`src/rtl/period_meter.sv`:
```
// Measures the period (and optionally the high time) of an asynchronous signal in clk cycles.
// Optional feature macro: PERIOD_METER_HIGH_EN enables the high-time counter.
module period_meter #(
  parameter int WIDTH   = 32,
  parameter int TIMEOUT = 100_000_000
) (
  input  logic             clk,
  input  logic             rst_n,
  input  logic             sig_in,
  input  logic             ack,
  output logic [WIDTH-1:0] period,
  output logic [WIDTH-1:0] high_time,
  output logic             valid,
  output logic             overrun,
  output logic             timeout
);

  typedef enum logic {
    IDLE,
    MEAS
  } state_t;

  localparam logic [WIDTH-1:0] TIMEOUT_CNT = WIDTH'(TIMEOUT);
  localparam logic [WIDTH-1:0] ONE         = WIDTH'(1);

  state_t           state;
  logic             sync1;
  logic             sync2;
  logic             sync_d;
  logic             rise;
  logic             new_result;
  logic             to_event;
  logic [WIDTH-1:0] cnt;

  // Two-flop synchronizer plus a delayed copy for rising-edge detection.
  always_ff @(posedge clk or negedge rst_n) begin
    if (!rst_n) begin
      sync1  <= 1'b0;
      sync2  <= 1'b0;
      sync_d <= 1'b0;
    end else begin
      sync1  <= sig_in;
      sync2  <= sync1;
      sync_d <= sync2;
    end
  end

  assign rise       = sync2 & ~sync_d;
  assign new_result = (state == MEAS) & rise;
  assign to_event   = (state == MEAS) & ~rise & (cnt == TIMEOUT_CNT);

  always_ff @(posedge clk or negedge rst_n) begin
    if (!rst_n) begin
      state  <= IDLE;
      cnt    <= '0;
      period <= '0;
    end else begin
      case (state)
        IDLE: begin
          if (rise) begin
            state <= MEAS;
            cnt   <= ONE;
          end
        end
        MEAS: begin
          // A rise both closes the running period and opens the next one.
          if (rise) begin
            period <= cnt;
            cnt    <= ONE;
          end else if (cnt == TIMEOUT_CNT) begin
            state <= IDLE;
          end else begin
            cnt <= cnt + ONE;
          end
        end
        default: begin
          state <= IDLE;
          cnt   <= '0;
        end
      endcase
    end
  end

  // Status flags: a new set event wins over a simultaneous ack.
  always_ff @(posedge clk or negedge rst_n) begin
    if (!rst_n) begin
      valid   <= 1'b0;
      overrun <= 1'b0;
      timeout <= 1'b0;
    end else begin
      if (new_result) begin
        valid <= 1'b1;
      end else if (ack) begin
        valid <= 1'b0;
      end

      if (new_result && valid && !ack) begin
        overrun <= 1'b1;
      end else if (ack) begin
        overrun <= 1'b0;
      end

      if (to_event) begin
        timeout <= 1'b1;
      end else if (ack) begin
        timeout <= 1'b0;
      end
    end
  end

`ifdef PERIOD_METER_HIGH_EN
  logic [WIDTH-1:0] high_cnt;

  // The cycle that carries the rise is already high, so a fresh period starts at one.
  always_ff @(posedge clk or negedge rst_n) begin
    if (!rst_n) begin
      high_cnt  <= '0;
      high_time <= '0;
    end else begin
      if (rise) begin
        high_cnt <= ONE;
        if (state == MEAS) begin
          high_time <= high_cnt;
        end
      end else if (state == MEAS && !to_event) begin
        high_cnt <= high_cnt + {{(WIDTH-1){1'b0}}, sync2};
      end
    end
  end
`else
  assign high_time = '0;
`endif

endmodule
```
`config.mk`:
```
export PLATFORM = ihp-sg13g2
export DESIGN_NAME = period_meter
export DESIGN_NICKNAME = d
export VERILOG_FILES = /design/src/rtl/period_meter.sv
export SDC_FILE = /design/constraint.sdc
export NUM_CORES = 1
export LEC_CHECK = 0
export BUFFER_PORTS_ARGS = -buffer_cell sg13g2_buf_2
export CAP_MARGIN = 20
export CORE_AREA = 20 20 184 146
export DETAILED_ROUTE_END_ITERATION = 8
export DIE_AREA = 0 0 204 166
export PLACE_DENSITY = 0.47
export SKIP_CTS_REPAIR_TIMING = 1
export SYNTH_ARGS = -nofsm -noshare
export SYNTH_HDL_FRONTEND = slang
export SYNTH_SLANG_ARGS = --single-unit
```
`constraint.sdc`:
```
create_clock -name clk -period 1.5 [get_ports clk]
set_clock_uncertainty 0.2 [all_clocks]
set_input_delay 0.15 -clock clk [delete_from_list [all_inputs] [get_ports clk]]
set_output_delay 0.15 -clock clk [all_outputs]
set_load 0.05 [all_outputs]
```
# Yosys cells after proc, flatten, opt, wreduce, memory -nomap -nowiden
# Index checks and enable logic that the tools add are counted.
# totals
elab_cells	40
out_inout_bits	67
regBits	71
# op_classes
addsub	1
n_mux	12
n_eq_ne	3
reduce_logical	8
bitwise	7
# op_table
cell	n
$mux 32	3
$pmux 32 s2	1
$add 32x1->32 const B	1
$eq 32x27->1 const B	1
$mux 1	7
$reduce_bool 2->1	3
$and 1x1->1	4
$reduce_and 2->1	2
$ne 3x3->1 const B	1
$not 1->1	3
$logic_and 1x1->1	2
$ne 2x2->1 const B	1
$pmux 1 s2	1
$logic_not 1->1	1

# Depth between registers and ports, before layout
# depth
word_depth	6
depth_mapped	7

# Worst setup path before layout
# OpenSTA, ideal clock, no wires.
# synth_timing
path_kind	register to register
startpoint	reg cnt[12]
endpoint	reg cnt[30]
path_stages_with_launch	6
t_required_ps	1176
setup_ps	124
path_buffers	0
arrival_ps	1037
path_slack_ps	139
cell_sequence	dfrbpq_1 -> nand4_1 -> nor4_2 -> nand4_1 -> or3_1 -> a21oi_1
# synth_between
elab_chain_cells	4
elab_cells_between_ends	7
# synth_lines
element	line	text
from (decl)	33	logic [WIDTH-1:0] cnt;
from (signal assigned)	73	cnt <= cnt + ONE;
$add 32x1->32	73	
$mux 32	70	end else if (cnt == TIMEOUT_CNT) begin
$mux 32	67	if (rise) begin
$pmux 32 s2	58	case (state)
# Several ways; a longest one is shown, not always the timed one. The select of a mux whose other input is x is not followed.
# A chain may end at the register's enable or synchronous reset.

# Worst setup path in the final report
# layout_timing
startpoint	reg cnt[11]
endpoint	reg cnt[30]
# The elaborated chain is that of the path after synthesis.

==> results.yml <==
route:
  drt_iter0_drc: 57
  drtPass1Iterations: 4
  ant_nets: 0
  vias: 2295
  wl_mm: 11.2
  vias_per_cell: 5.60
  wl_metal2_mm: 5.40
  wl_metal3_mm: 5.72
  post_drt_wl_per_cell_um: 27.2
  drc: 0
  metal4_length_um: 39
timing:
  slew_violations: 0
  worstMarginPinSlew_ps: 266
  drv_fanout: 1
  hold_ws_ps: -4.72
  fmax_mhz: 705
  fin_crit_ps: 1420
  relSlewSlack_pct: 89.4
  rsz0062_at_grt: "false"
  setup_violations: 0
  hold_viol: 1
  finalCritPeriodShare_pct: 94.6
  finalSetupTns_ps: 0
outcome:
  status: "finished with violations"
  violations: "negative hold slack, max-fanout violations"
die:
  taps: 0
  die_area_sq_mm: 0.0339
  die_h_um: 166
  coreArea_sq_mm: 0.0198
  io_pins: 71
  rows: 32
  die_w_um: 204
  initial_core_util_pct: 29.9
logic_synthesis:
  ys_seq_elements: 71
  synthCells: 301
  syn_avg_cell_area_sq_um: 19.7
  ys_warn_count: 1
  ys_types: 25
  syn_area_sq_mm: 0.00593
  synth.yosys.seq_area_share_pct: 58.7
global_route:
  grt_overflow: 0
  grt_pass1_wl_mm: 17.2
  grt_max_degree: 17
  grt_util_all_layers_pct: 4.60
  antenna_found_initial: 0
  grt_pass1_vias: 2570
worst_setup_path:
  cp-end-kind: "flip-flop"
  r2r_slack_ps: 80
  startpoint_type: "flip-flop"
  cp_max_fo: 6
  critPathArrivalTime_ps: 1390
  critical_path_class: "flip-flop to flip-flop"
  r2r_start: "cnt[11]$_DFFE_PN0P_"
  crit_required_ps: 1470
  startpoint: "cnt[11]$_DFFE_PN0P_"
clocking:
  cts_tree: "done"
  clock_latency_ps: 290
  cts.sinks: 71
  h-tree-depth: 4
  clock-root-buffer: "buf_8"
  clkTransAtPathRegs_ps: 30
  clock_path_buffers: 2
  numCtsBuffers: 17
worst_hold_path:
  min_path_type: "flip-flop to flip-flop"
  hold_start: "sync1$_DFF_PN0_"
flow_run:
  drv_cap: 0
cells_and_area:
  final_cells: 410
  finalInstanceArea_sq_mm: 0.00746
  layout-drive-gt1-share_pct: 16.8
  area_growth_pct: 25.8
  fillCellCount: 1242
  n_antenna_cell: 0
  layout.nets: 407
placed_design:
  dp.cells: 379
  gp_congestion: 0.515
  place_area_sq_mm: 0.00658
  dpl.hpwl_mm: 8.80
  portBuffers: 38
power_and_ir_drop:
  p_per_area_mw_per_mm2: 727
  ir_drop_mv: 8.00
  p_leak_nw: 816
==> state kept, by name, indices dropped and copies added, names as in the netlist <==
| name | flops |
|---|---|
| valid | 1 |
| period | 32 |
| state | 1 |
| timeout | 1 |
| cnt | 32 |
| overrun | 1 |
| sync2 | 1 |
| sync_d | 1 |
| sync1 | 1 |
==> worst max-delay path, cell delays in order, from the launching register on <==
cell      delay, ps
dfrbpq_1        250
nand4_1         120
buf_2           120
nor4_2          160
nand4_1         200
or3_1           170
a21oi_1          70
==> logic make-up after synthesis <==
kind of cell	synth area share [%]
flip-flops	58.7
other	0.122
XOR/XNOR	7.10
multiplexers	8.91
AO/OA/AOI/OAI	2.30
AND/OR/NAND/NOR	17.2
buffers and inverters	5.72
==> area by class of cell <==
cell class	instances	area, sq um	share of cell area (%)
Multi-Input combinational cell	181	2110	28.3
Inverter	6	32.7	0.438
Sequential cell	71	3480	46.7
Tie cell	32	232	3.11
Timing Repair Buffer	94	800	10.7
Clock buffer	17	749	10.0
Clock inverter	9	49.0	0.657
==> layer usage <==
metal | GRT usage, % | share of wire, % | up-vias
Metal4 | 0 | 0.35 | 0
Metal5 | 0 | 0 | -
Metal2 | 9.76 | 48 | 1034
Metal1 | - | - | 1248
Metal3 | 8.71 | 51 | 13
==> where the power goes <==
group	switching [W]	internal [W]
Sequential	0.0000390	0.00269
Clock	0.000658	0.00161
Combinational	0.000291	0.000132
Total	0.000988	0.00443
==> Yosys cell counts (all sizes together) <==
library cell	n	share of area, %
and3	2	0.43
nand4	14	2.6
nor2	30	3.7
nor3	6	0.92
and2	6	0.92
nor4	10	2.2
or2	1	0.15
and4	7	1.7
dfrbpq	71	59
mux2	29	8.9
xor2	16	3.9
inv	6	0.55
xnor2	13	3.2
buf	42	5.2
or3	2	0.43
nand3	12	1.8
nand2	14	1.7
o21ai	7	1.1
a21oi	8	1.2
tielo	1	0.12
nor2b	1	0.15
nand2b	3	0.46
==> cell usage in the layout (no fill, tap or decap), drive strengths merged <==
master / Yosys / final
nand2: 14 / 14
buf: 42 / 108
nand4: 14 / 14
tielo: 1 / 32
and3: 2 / 2
dfrbpq: 71 / 71
or3: 2 / 2
dlygate4sd3: 0 / 3
or2: 1 / 1
xor2: 16 / 16
xnor2: 13 / 13
o21ai: 7 / 7
nor4: 10 / 10
a21oi: 8 / 8
nor2b: 1 / 1
nand2b: 3 / 3
inv: 6 / 15
nand3: 12 / 12
and2: 6 / 6
nor3: 6 / 6
and4: 7 / 7
nor2: 30 / 30
mux2: 29 / 29
==> path summary, 6_finish.rpt <==
| path | end | cells past startpoint |
|---|---|---|
| worst max-delay path | cnt[30]$_DFFE_PN0P_ | 6 |
| worst min-delay path | sync2$_DFF_PN0_ | 0 |
| worst max register to register | cnt[30]$_DFFE_PN0P_ | 6 |
| worst min register to register | sync2$_DFF_PN0_ | 0 |
| max in group asynchronous | period[1]$_DFFE_PN0P_ | 4 |
| min in group asynchronous | period[18]$_DFFE_PN0P_ | 2 |
==> metrics by stage <==
stage          total power (W)  hold WS (ps)  util (%)  setup WS, ps
2_1_floorplan          0.00305         -17.8         -           139
5_1_grt                0.00559         0.374      37.7          12.9
3_3_place_gp           0.00317         -12.7      33.2          50.3
3_5_place_dp           0.00317         -8.84      33.2          52.9
6_report               0.00542         -4.72      37.7          80.6
4_1_cts                0.00546          -271      37.3          50.9
(Power assumes the default switching activity.)
